===== src/rtl/alu_pkg.sv =====
// rtl/alu_pkg.sv - ALU opcode type shared by the ALU and its result capture stage
package alu_pkg;

  typedef enum logic [2:0] {
    ADD,
    SUB,
    AND,
    OR,
    XOR,
    SHIFT_LEFT,
    SHIFT_RIGHT
  } alu_op_t;

  localparam int ALU_OP_W = $bits(alu_op_t);

endpackage


===== src/rtl/alu_result_fifo.sv =====
// rtl/alu_result_fifo.sv - in-order show-ahead FIFO capturing ALU result, flags and opcode
// Optional ALU_RESULT_STATS_EN adds saturating zero/carry counters on accepted pushes.
module alu_result_fifo
  import alu_pkg::*;
#(
  parameter int N     = 16,
  parameter int DEPTH = 4
) (
  input  logic                       clk,
  input  logic                       rst,
  input  logic                       clear,
  input  logic                       in_valid,
  output logic                       in_ready,
  input  logic [N-1:0]               in_result,
  input  logic                       in_carry,
  input  logic                       in_zero,
  input  alu_op_t                    in_op,
  output logic                       out_valid,
  input  logic                       out_ready,
  output logic [N-1:0]               out_result,
  output logic                       out_carry,
  output logic                       out_zero,
  output alu_op_t                    out_op,
  output logic [$clog2(DEPTH+1)-1:0] level,
  output logic                       overflow
`ifdef ALU_RESULT_STATS_EN
  ,
  output logic [15:0]                zero_cnt,
  output logic [15:0]                carry_cnt
`endif
);

  localparam int AW = (DEPTH > 1) ? $clog2(DEPTH) : 1;
  localparam int LW = $clog2(DEPTH + 1);
  localparam int EW = ALU_OP_W + 2 + N;
  localparam logic [LW-1:0] FULL_LEVEL = LW'(DEPTH);

  logic [EW-1:0] mem [DEPTH];
  logic [AW-1:0] wr_ptr;
  logic [AW-1:0] rd_ptr;
  logic [EW-1:0] head;
  logic          push;
  logic          pop;

  // Readiness comes from the registered level only, so a same-cycle pop never frees a slot.
  assign in_ready  = (level != FULL_LEVEL);
  assign out_valid = (level != '0);
  assign push      = in_valid && in_ready && !clear;
  assign pop       = out_valid && out_ready && !clear;

  always_ff @(posedge clk) begin
    if (push) begin
      mem[wr_ptr] <= {in_op, in_carry, in_zero, in_result};
    end
  end

  always_ff @(posedge clk or posedge rst) begin
    if (rst) begin
      wr_ptr   <= '0;
      rd_ptr   <= '0;
      level    <= '0;
      overflow <= 1'b0;
    end else if (clear) begin
      wr_ptr   <= '0;
      rd_ptr   <= '0;
      level    <= '0;
      overflow <= 1'b0;
    end else begin
      if (push) begin
        wr_ptr <= wr_ptr + AW'(1);
      end
      if (pop) begin
        rd_ptr <= rd_ptr + AW'(1);
      end
      if (in_valid && !in_ready) begin
        overflow <= 1'b1;
      end
      case ({push, pop})
        2'b10:   level <= level + LW'(1);
        2'b01:   level <= level - LW'(1);
        default: level <= level;
      endcase
    end
  end

  // Head fields are masked while empty so stale storage never leaks to the consumer.
  assign head       = mem[rd_ptr];
  assign out_result = out_valid ? head[N-1:0] : '0;
  assign out_zero   = out_valid ? head[N] : 1'b0;
  assign out_carry  = out_valid ? head[N+1] : 1'b0;
  assign out_op     = out_valid ? alu_op_t'(head[EW-1 -: ALU_OP_W]) : ADD;

`ifdef ALU_RESULT_STATS_EN
  always_ff @(posedge clk or posedge rst) begin
    if (rst) begin
      zero_cnt  <= '0;
      carry_cnt <= '0;
    end else if (clear) begin
      zero_cnt  <= '0;
      carry_cnt <= '0;
    end else begin
      if (push && in_zero && (zero_cnt != 16'hFFFF)) begin
        zero_cnt <= zero_cnt + 16'd1;
      end
      if (push && in_carry && (carry_cnt != 16'hFFFF)) begin
        carry_cnt <= carry_cnt + 16'd1;
      end
    end
  end
`endif

endmodule

===== config.mk =====
export PLATFORM = ihp-sg13g2
export DESIGN_NAME = alu_result_fifo
export DESIGN_NICKNAME = d
export VERILOG_FILES = /design/src/rtl/alu_pkg.sv /design/src/rtl/alu_result_fifo.sv
export SDC_FILE = /design/constraint.sdc
export NUM_CORES = 1
export LEC_CHECK = 0
export BUFFER_PORTS_ARGS = -buffer_cell sg13g2_buf_2
export CORE_MARGIN = 20
export CORE_UTILIZATION = 30
export DETAILED_ROUTE_END_ITERATION = 6
export PLACE_DENSITY_LB_ADDON = 0.08
export SYNTH_ARGS = -nofsm -noshare
export SYNTH_HDL_FRONTEND = slang
export SYNTH_SLANG_ARGS = --single-unit

===== constraint.sdc =====
create_clock -name clk -period 2 [get_ports clk]
set_input_delay 0.4 -clock clk [delete_from_list [all_inputs] [get_ports clk]]
set_output_delay 0.4 -clock clk [all_outputs]
set_load 0.01 [all_outputs]

# Word level (Yosys, flattened, before mapping)
# Memory sizes are Yosys's and may differ from the RTL's.
# Cells that the tools add are included.
dict set report totals {
  ff_bits 8
  word_cells 38
  input_bits 26
  mem_count 1
  output_inout_bits 27
  ram_bits 84
}
# memory words width rd rd_ports_with_merged_regs write_ports line
set mem_list {}
lappend mem_list {mem 4 21 1 0 1 alu_result_fifo.sv:38} ;# logic [EW-1:0] mem [DEPTH];
dict set report op_classes {
  add_sub_neg 4
  n_reduce_logical 12
  mux 14
  n_eq_ne 3
}
# cell count
set op_table {}
lappend op_table {{two-way mux 16 bit} 1}
lappend op_table {{two-way mux 2 bit} 4}
lappend op_table {{two-way mux 1 bit} 6}
lappend op_table {{two-way mux 3 bit} 2}
lappend op_table {{case mux 3 bit (2 select lines)} 1}
lappend op_table {{nonzero test 2 bit} 3}
lappend op_table {{nonzero test 3 bit} 2}
lappend op_table {{logical AND 1 bit} 5}
lappend op_table {{adder 2 x 1 -> 2 bit, second input constant} 2}
lappend op_table {{adder 3 x 1 -> 3 bit, second input constant} 1}
lappend op_table {{!= test 3 bit, second input constant} 1}
lappend op_table {{subtractor 3 x 1 -> 3 bit, second input constant} 1}
lappend op_table {{equality test 2 x 1 -> 1 bit, second input constant} 1}
lappend op_table {{equality test 2 bit, second input constant} 1}
lappend op_table {{logical NOT 1 bit} 2}

# Longest topological paths before layout
# Gate-level depths: netlist of run 1.
dict set report logic_depth {
  depth_word 6
  ltp_mapped 6
  mapped_depth_nobuf 4
}

# Least setup slack after synthesis of run 1
# No wires, ideal clock.
dict set report synth_timing {
  path_kind {register to output}
  start {register rd_ptr[0]}
  end {output out_carry}
  t_arrival_ns 0.922
  required_time_ns 1.600
  stages_incl_launch_ff 5
  path_slack_ns 0.678
  path_cell_list {dfrbpq_1 buf_1 buf_2 mux4_1 and2_1}
}
dict set report synth_between {
  elab_chain_cells 2
}
# element line
set synth_lines {}
lappend synth_lines {{from (decl)} alu_result_fifo.sv:40} ;# logic [AW-1:0] rd_ptr;
lappend synth_lines {{from (signal assigned)} alu_result_fifo.sv:73} ;# rd_ptr <= rd_ptr + AW'(1);
lappend synth_lines {{memory read (4 x 21 bit)} n/a}
lappend synth_lines {{two-way mux 1 bit} alu_result_fifo.sv:90} ;# assign out_carry = out_valid ? head[N+1] : 1'b0;
lappend synth_lines {{to (decl)} alu_result_fifo.sv:21} ;# output logic out_carry,
# Every way passes these cells.

# Worst setup path after layout of run 1
dict set report layout_timing {
  start {register rd_ptr[0]}
  end {output out_result[3]}
}
dict set report layout_between {
  elab_chain_cells 2
}
# element line
set layout_lines {}
lappend layout_lines {{memory read (4 x 21 bit)} n/a}
lappend layout_lines {{two-way mux 16 bit} alu_result_fifo.sv:88} ;# assign out_result = out_valid ? head[N-1:0] : '0;
lappend layout_lines {{to (decl)} alu_result_fifo.sv:20} ;# output logic [N-1:0] out_result,
# Every way passes these cells.

==> run metrics, run 1 <==
leakage between 1 and 1.5 uW; Area after DPL 8800 sq um; post-synthesis mux area share 0.297; num rows 42; Clock Latency Late Sink around 0.3 ns; cell type with the highest aggregate area in the netlist dfrbpq_1; # resized after CTS 0; CTS buffer count 17; top cell type's share of synthesized area 0.570; max-fanout violation count 1; die outline width slightly above 200 um; Metal3 wire length 6.24 mm; CP bufs+invs 2; drt first pass iters 4; post-CTS repair timing setup buffer count 0; worst slew pin tran approximately 0.43 ns; Root Driver buf_8; CP Depth 4; crit path max fanout 8; min cycle time layout 1.77 ns; layout cell share with drive strength beyond 1 0.184; DIE HEIGHT a little over 200 um; sequential cell area fraction in the yosys report 0.570; Worst setup EP type primary output; worst path cell trace buf_1 > mux4_1 > and2_1 > buf_2; Fin. Hold Viols 0; Crit path required time between 1.5 and 2 ns; DRT Wirelength 13.3 mm; number of top-level pins 53; outcome complete, but fails checks; hpwl dp slightly above 10 mm; fin area 9570 sq um; First DRT Iteration DRCs 83; max-cap violation count 0; hold_buf cts 0; delay-heaviest family, CP buffers and inverters; CTS sink count 92; H-Tree Depth 4; setup slack after layout 0.229 ns; crit start category register; Final Cycle Share 0.885; CP arrival 1.37 ns; drt drc 0; # Taps 0; initial antenna violation count 0; syn_area_per_cell between 20 and 30 sq um; Worst Skew approximately 0.0047 ns; hold crit path type reg2reg; WHS Path Cells 2; Top FF cell, synth dfrbpq_1; via-per-instance ratio 5.49; Mapped Cells approximately 290; sw power roughly 940 uW; Seq pwr share 0.577; Metal2 Wirelength 7.02 mm; pin count of the biggest net entering global routing 17; Worst VDD drop 4.36 mV; final max-slew violation count 0; Final Power about 5700 uW; PwrDens 596 nW/um^2; most common cell after layout, fill and taps aside dfrbpq_1; most frequent cells in the layout 92 x dfrbpq_1, 84 x tiehi, 83 x mux2_1; vias in the first global route 2821; diodes inserted 0; detailed-route via count 2448; Global Route Usage Sum 0.0461; WL per Instance 29.8 um; wire length on Metal4 31 um; Ys Warns 1; Int Pwr 4770 uW; clk slew on worst S/H paths roughly 0.030 ns; xor and xnor area share after synthesis 0.00551; Die ar. 41000 sq um; global-route wire length before repair 20.6 mm; Setup TNS Final 0 ns; post-synthesis compound-gate area fraction 0.00872; combinational family with the most area after synthesis multiplexers; CTS tree built; core area 25700 sq um; pre-CTS setup slack roughly 0.38 ns; routability-driven placement congestion ratio between 0.4 and 0.5; combinational share of power 0.111; critical path type reg2out; # nets final 470; dominant cells by area after synthesis dfrbpq_1 57%, mux2_1 19%, mux4_1 10%; Buffers on Ports 52; worst reg2reg path depth 5; Synth Register Bits between 90 and 100; Max stage delay on crit path 0.36 ns; fmax 0.565 GHz; Antenna Nets Post-Route 0; R2R Setup Slk 0.43 ns; global route overflow 0; initial core utilization 0.308; switch share 0.164; failing checks fanout limit; simple-gate share of the synthesized area 0.0640; library cells used by synthesis 31; max_slew headroom 0.828; unrepaired setup endpoints after global routing false; Worst path slowest cell buf_1; Final Setup Violations 0; area grow syn2layout 21.1%; Clock power frac 0.312; Max clock buf depth 2; Final Util 0.373; post-synthesis cell area 7910 sq um
-- layer usage --
| metal | vias to the layer above | global-route usage | share of wire |
|---|---|---|---|
| Metal1 | 1363 | - | - |
| Metal2 | 1079 | 0.109 | 0.53 |
| Metal3 | 6 | 0.0788 | 0.47 |
| Metal4 | 0 | 0 | 0.0023 |
| Metal5 | - | 0 | 0 |
-- state kept, by name, summed over array words and instances (netlist names) --
register  flops
mem          84
level         3
rd_ptr        2
overflow      1
wr_ptr        2
-- worst reg2reg max path: stages, from the launching register on --
cell	delay, ns
dfrbpq_1	0.28
nand2b_2	0.08
o21ai_1	0.29
or3_1	0.33
buf_1	0.27
mux2_1	0.21
-- kinds of logic (layout without fill, tap and decap cells) --
group                  after synthesis  after routing
multiplexers                       106            106
other                                1             84
XOR/XNOR                             3              3
buffers and inverters               26            102
AND/OR/NAND/NOR                     52             52
AO/OA/AOI/OAI                        7              7
flip-flops                          92             92
-- final timing paths --
kind,from,end
worst max-delay path,rd_ptr[0],out_result[3]
worst max register to register,level[2],mem[1][0]
worst min-delay path,overflow,overflow
worst min register to register,overflow,overflow
min in group asynchronous,rst,overflow
max in group asynchronous,rst,wr_ptr[1]
-- cell type report --
class / count / area [sq um]
flip-flops and latches: 92 / 4510
repair buffers: 75 / 689
clock buffers: 17 / 749
tie cells: 84 / 610
clock inverters: 4 / 21.8
multi-input cells: 168 / 2960
fillers: 1579 / 16100
inverters: 6 / 32.7
-- through the flow --
step | hold WS (ns) | instances
6_report | 0.290 | 446
5_1_grt | 0.294 | 446
4_1_cts | 0.285 | 446
3_5_place_dp | 0.276 | 425
3_3_place_gp | 0.276 | 425
2_1_floorplan | 0.287 | 370
-- power by group through the flow --
stage,registers [uW],logic (uW),clock network (uW)
after floorplan,3260,526,0
after global placement,3320,639,0
after detailed placement,3330,644,0
after CTS,3300,650,1820
after global routing,3340,703,1880
final,3290,636,1780
-- Yosys cell counts, types with 3 or more instances --
cell type / count
nor2b_1: 4
nor2_1: 9
a21oi_1: 3
buf_8: 5
and2_1: 22
mux2_1: 83
inv_1: 6
mux4_1: 21
o21ai_1: 3
dfrbpq_1: 92
buf_1: 7
buf_16: 4
Note: power is estimated with default switching activity, not from simulation.
==> inputs of run 2 (changes only) <==
--- a/config.mk
+++ b/config.mk
@@ -7,7 +7,7 @@
 export LEC_CHECK = 0
 export BUFFER_PORTS_ARGS = -buffer_cell sg13g2_buf_2
 export CORE_MARGIN = 20
-export CORE_UTILIZATION = 30
+export CORE_UTILIZATION = 46
 export DETAILED_ROUTE_END_ITERATION = 6
 export PLACE_DENSITY_LB_ADDON = 0.08
 export SYNTH_ARGS = -nofsm -noshare
==> run 2 against run 1 <==
  * The flow still finishes with violations (fanout limit)
  * Routed wire length down 7.5%
  * Via count up 0.57%
  * Hold slack worse by 0.067 ns
  * Largest cell class unchanged
  * Cell area down 4.3%
  * Critical endpoint is now out_op[2]
  * Count of clock-buffer cells in the layout unchanged
==> run metrics, run 2 (synthesized netlist as in run 1, its figures left out) <==
Root Driver buf_4; failing checks fanout limit; Worst Skew 0.00156 ns (-0.00318 ns); detailed-route via count 2462 (+0.57%); crit path max fanout 8 (unchanged); # resized after CTS 0 (unchanged); Fin. Hold Viols 0 (unchanged); global route overflow 0 (unchanged); reg2reg start level[0]; hold crit path type in2reg; global-route wire length before repair 19.3 mm (-6.0%); CTS sink count 92 (unchanged); Max clock buf depth 2 (unchanged); Die ar. 29300 sq um (-28%); worst slew pin tran 0.436 ns (+0.00540 ns); PwrDens 544 nW/um^2 (-8.8%); H-Tree Depth 4 (unchanged); CTS tree built; Setup TNS Final 0 ns (unchanged); HP Start clear; post-CTS repair timing setup buffer count 0 (unchanged); diodes inserted 0 (unchanged); R2R Setup Slk 0.39 ns (-0.04 ns); worst reg2reg path depth 5 (unchanged); die outline width 171 um (-15%); Clock Latency Late Sink 0.34 ns (+0.04 ns); min cycle time layout 1.82 ns (+0.0479 ns); number of top-level pins 53 (unchanged); area grow syn2layout 15.9%; WHS 0.223 ns (-0.0668 ns); WHS Path Cells 2 (unchanged); drt drc 0 (unchanged); Final Setup Violations 0 (unchanged); most common cell after layout, fill and taps aside dfrbpq_1; hpwl dp 9.23 mm (-8.5%); DRT Wirelength 12.3 mm (-7.5%); WL per Instance 27.6 um (-7.3%); via-per-instance ratio 5.53 (+0.80%); Buffers on Ports 52 (unchanged); final max-slew violation count 0 (unchanged); vias in the first global route 2867 (+1.6%); Hold Path Sink rd_ptr[1]; hold_buf cts 0 (unchanged); initial core utilization 0.486 (+0.178); # Taps 0 (unchanged); most frequent cells in the layout 92 x dfrbpq_1, 84 x tiehi, 83 x mux2_1; routability-driven placement congestion ratio 0.506 (+1.7%); # nets final 469 (-0.21%); core area 16300 sq um (-37%); Antenna Nets Post-Route 0 (unchanged); Final Cycle Share 0.909 (+0.0240); max_slew headroom 0.826 (-0.00215); num rows 33 (-21%); layout cell share with drive strength beyond 1 0.178 (-0.00633); Largest register FFs 84 (unchanged); leakage 0.497 uW (-53%); pin count of the biggest net entering global routing 17 (unchanged); fmax 0.550 GHz (-2.6%); Worst setup EP type primary output; First DRT Iteration DRCs 108 (+30%); clk slew on worst S/H paths 0.04 ns (about the same); Global Route Usage Sum 0.0601 (+0.0140); drt first pass iters 4 (unchanged); unrepaired setup endpoints after global routing false; CTS buffer count 17 (unchanged); R2R Path End mem[0][18]; crit start category register; outcome complete, but fails checks; critical path type reg2out; Crit path required time 1.60 ns (about the same); biggest regs mem (84), level (3); Worst VDD drop 3.84 mV (-12%); DIE HEIGHT 171 um (-15%); max-fanout violation count 1 (unchanged); Biggest register mem; max-cap violation count 0 (unchanged); CP arrival 1.42 ns (+0.05 ns); initial antenna violation count 0 (unchanged)
[run 2: area by class of cell]
type                    instances  area (sq um)
clock buffers                  17           392
repair buffers                 74           637
clock inverters                 4          21.8
flip-flops and latches         92          4510
inverters                       6          32.7
multi-input cells             168          2960
fillers                       854          7120
tie cells                      84           610
[run 2: how the worst max path moves through the flow]
| stage | from | endpoint | slack (ns) |
|---|---|---|---|
| CTS | rd_ptr[0] | out_op[2] | 0.14 |
| global placement | level[0] | mem[0][17] | 0.41 |
| detailed placement | level[0] | mem[0][18] | 0.36 |
| floorplan | rd_ptr[0] | out_carry | 0.68 |
| global route | rd_ptr[0] | out_result[12] | 0.05 |
| finish | rd_ptr[0] | out_op[2] | 0.18 |
[run 2: where the power goes]
part           switching (uW)  internal (uW)
clock                     451            609
sequential                161           3130
combinational             202            428
total                     814           4170
[run 2: worst max-delay path, stage by stage, from the launching register on]
cell and delay, ns:
dfrbpq_1 0.21, buf_1 0.37, mux4_1 0.34, and2_1 0.09
buf_2 0.08
[run 2: per-layer routing]
layer | up-vias | track usage | routed length [um]
Metal5 | - | 0 | 0
Metal2 | 1098 | 0.144 | 6430
Metal3 | 10 | 0.101 | 5770
Metal1 | 1354 | - | -
Metal4 | 0 | 0 | 90
[run 2: stage by stage]
| stage | setup slack, ns | instance area, sq um | cells | power [uW] | utilization |
|---|---|---|---|---|---|
| global route | 0.0528 | 9160 | 445 | 5180 | 0.563 |
| floorplan | 0.678 | 8510 | 370 | 3780 | - |
| detailed placement | 0.356 | 8750 | 424 | 3960 | 0.537 |
| CTS | 0.140 | 9160 | 445 | 5030 | 0.563 |
| finish | 0.181 | 9160 | 445 | 4980 | 0.563 |
| global placement | 0.410 | 8750 | 424 | 3940 | 0.537 |
==> inputs of run 3 (changes only) <==
--- a/config.mk
+++ b/config.mk
@@ -5,6 +5,7 @@
 export SDC_FILE = /design/constraint.sdc
 export NUM_CORES = 1
 export LEC_CHECK = 0
+export ABC_AREA = 1
 export BUFFER_PORTS_ARGS = -buffer_cell sg13g2_buf_2
 export CORE_MARGIN = 20
 export CORE_UTILIZATION = 46
==> run 3 against run 2 <==
  * Highest routed layer unchanged
  * The flow still finishes with violations (fanout limit)
  * Non-clock buffer count is 31 higher
  * Power is 22% higher
  * Fmax is 2.0% lower
  * Clock power hardly changed
  * Die area is 3.3% higher
  * Clock skew is 0.0022 ns higher
  * Count of clock-buffer cells in the layout stayed put
  * Largest power group unchanged
  * Setup slack worse by 0.037 ns
  * Sequential power is 8.8% higher
==> run metrics, run 3 <==
post-synthesis cell area 8250 sq um (+4.4%); R2R Setup Slk 0.61 ns (+0.22 ns); H-Tree Depth 4 (unchanged); area grow syn2layout 16.5%; # Taps 0 (unchanged); global route overflow 0 (unchanged); num rows 34 (+3.0%); initial core utilization 0.481 (-0.00435); Worst Skew 0.00379 ns (+0.00224 ns); CTS tree built; unrepaired setup endpoints after global routing false; R2R Path End mem[0][10]; clk slew on worst S/H paths 0.03 ns (about the same); biggest regs mem (84), level (3); reg2reg start level[1]; number of top-level pins 53 (unchanged); top cell type's share of synthesized area 0.546 (-0.0238); Largest register FFs 84 (unchanged); Final Setup Violations 0 (unchanged); # nets final 718 (+53%); Hold Path Sink overflow; Post-synth top cells 108 x o21ai_1, 97 x nand2_1, 92 x dfrbpq_1, 54 x inv_1, 43 x a21oi_1; post-CTS repair timing setup buffer count 0 (unchanged); crit start category register; global-route wire length before repair 23.5 mm (+22%); top-count cell post-synth o21ai_1; min cycle time layout 1.86 ns (+0.0367 ns); core area 17100 sq um (+5.3%); crit path max fanout 8 (unchanged); Die ar. 30300 sq um (+3.3%); worst reg2reg path depth 8 (+3); Final Power 6100 uW (+22%); Max clock buf depth 2 (unchanged); vias in the first global route 3820 (+33%); max-fanout violation count 1 (unchanged); Top FF cell, synth dfrbpq_1; cell type with the highest aggregate area in the netlist dfrbpq_1; final max-slew violation count 0 (unchanged); CP arrival 1.46 ns (+0.04 ns); CTS buffer count 17 (unchanged); Setup TNS Final 0 ns (unchanged); drt first pass iters 4 (unchanged); via-per-instance ratio 5.39 (-2.5%); outcome complete, but fails checks; Mapped Cells 520 (+81%); max-cap violation count 0 (unchanged); max_slew headroom 0.894 (+0.0682); Global Route Usage Sum 0.0669 (+0.00683); detailed-route via count 3742 (+52%); DIE HEIGHT 174 um (+1.7%); FILL cells 1003 (+17%); Biggest register mem; sequential cell area fraction in the yosys report 0.546 (-0.0238); DRT Wirelength 14.6 mm (+19%); PwrDens 634 nW/um^2 (+17%); critical path type reg2out; fin area 9610 sq um (+4.9%); setup slack after layout 0.145 ns (-0.0367 ns); die outline width 174 um (+1.7%); # resized after CTS 0 (unchanged); fmax 0.539 GHz (-2.0%); Final Cycle Share 0.928 (+0.0183); initial antenna violation count 0 (unchanged); hpwl dp 11.2 mm (+22%); diodes inserted 0 (unchanged); Worst setup EP type primary output; Worst VDD drop 13.4 mV (+250%); pin count of the biggest net entering global routing 17 (unchanged); HP Start clear; most common cell after layout, fill and taps aside o21ai_1; Root Driver buf_4; drt drc 0 (unchanged); hold crit path type in2reg; Area after DPL 9200 sq um (+5.1%); CTS sink count 92 (unchanged); Buffers on Ports 52 (unchanged); layout cell share with drive strength beyond 1 0.122 (-0.0550); failing checks fanout limit; worst slew pin tran 0.265 ns (-0.171 ns); WHS Path Cells 2 (unchanged); Clock Latency Late Sink 0.33 ns (about the same); Antenna Nets Post-Route 0 (unchanged); library cells used by synthesis 20 (-35%); First DRT Iteration DRCs 149 (+38%); Synth Register Bits 92 (unchanged); Crit path required time 1.60 ns (about the same); routability-driven placement congestion ratio 0.519 (+2.6%); dominant cells by area after synthesis dfrbpq_1 55%, o21ai_1 12%, nand2_1 8.5%; Fin. Hold Viols 0 (unchanged); syn_area_per_cell 15.9 sq um (-42%); pre-CTS setup slack 0.377 ns (+0.0207 ns); hold_buf cts 0 (unchanged); leakage 0.510 uW (+2.5%); Ys Warns 1 (unchanged); WL per Instance 21.1 um (-24%); most frequent cells in the layout 108 x o21ai_1, 97 x nand2_1, 92 x dfrbpq_1
run 3: cells by family (layout without fill, tap and decap cells):
family | Yosys count | in the layout | share of synthesized area
and+or+nand+nor | 183 | 183 | 0.180
DFF | 92 | 92 | 0.546
buffers and inverters | 91 | 182 | 0.103
AOI/OAI and AO/OA | 152 | 152 | 0.168
xor gates and xnor gates | 1 | 1 | 0.00176
other | 1 | 84 | 0.000879
run 3: through the flow:
step,util,hold WS [ns],cells
after detailed placement,0.537,0.279,673
after global placement,0.537,0.275,673
after CTS,0.561,0.205,694
final,0.561,0.217,694
after global routing,0.561,0.198,694
after floorplan,-,0.265,603
run 3: power breakdown:
part           internal, uW  switching [uW]  total [uW]
Combinational           620             825        1450
Clock                   609             460        1070
Sequential             3370             210        3580
run 3: area by class of cell:
type	instances	area (sq um)	area share
Sequential cell	92	4510	0.469
Multi-Input combinational cell	336	2890	0.300
Timing Repair Buffer	105	889	0.0925
Tie cell	84	610	0.0634
Clock buffer	17	392	0.0408
Inverter	56	308	0.0321
Clock inverter	4	21.8	0.00226
run 3: worst max path at each step:
stage                    from        endpoint
floorplan           rd_ptr[0]       out_carry
global placement        clear       mem[1][8]
detailed placement      clear      mem[0][10]
CTS                  level[1]        out_zero
global route         level[1]  out_result[14]
finish               level[1]        out_zero
run 3: routing by layer:
| metal | track usage | vias up | routed length (um) |
|---|---|---|---|
| Metal2 | 0.163 | 1688 | 7830 |
| Metal1 | - | 2022 | - |
| Metal4 | 0 | 0 | 144 |
| Metal3 | 0.111 | 32 | 6650 |
| Metal5 | 0 | - | 0 |
run 3: critical path, stage by stage (launching register included):
cell	delay, ns
dfrbpq_1	0.21
nor2_2	0.11
nand2_1	0.14
inv_1	0.20
buf_1	0.26
a21oi_1	0.10
buf_2	0.11
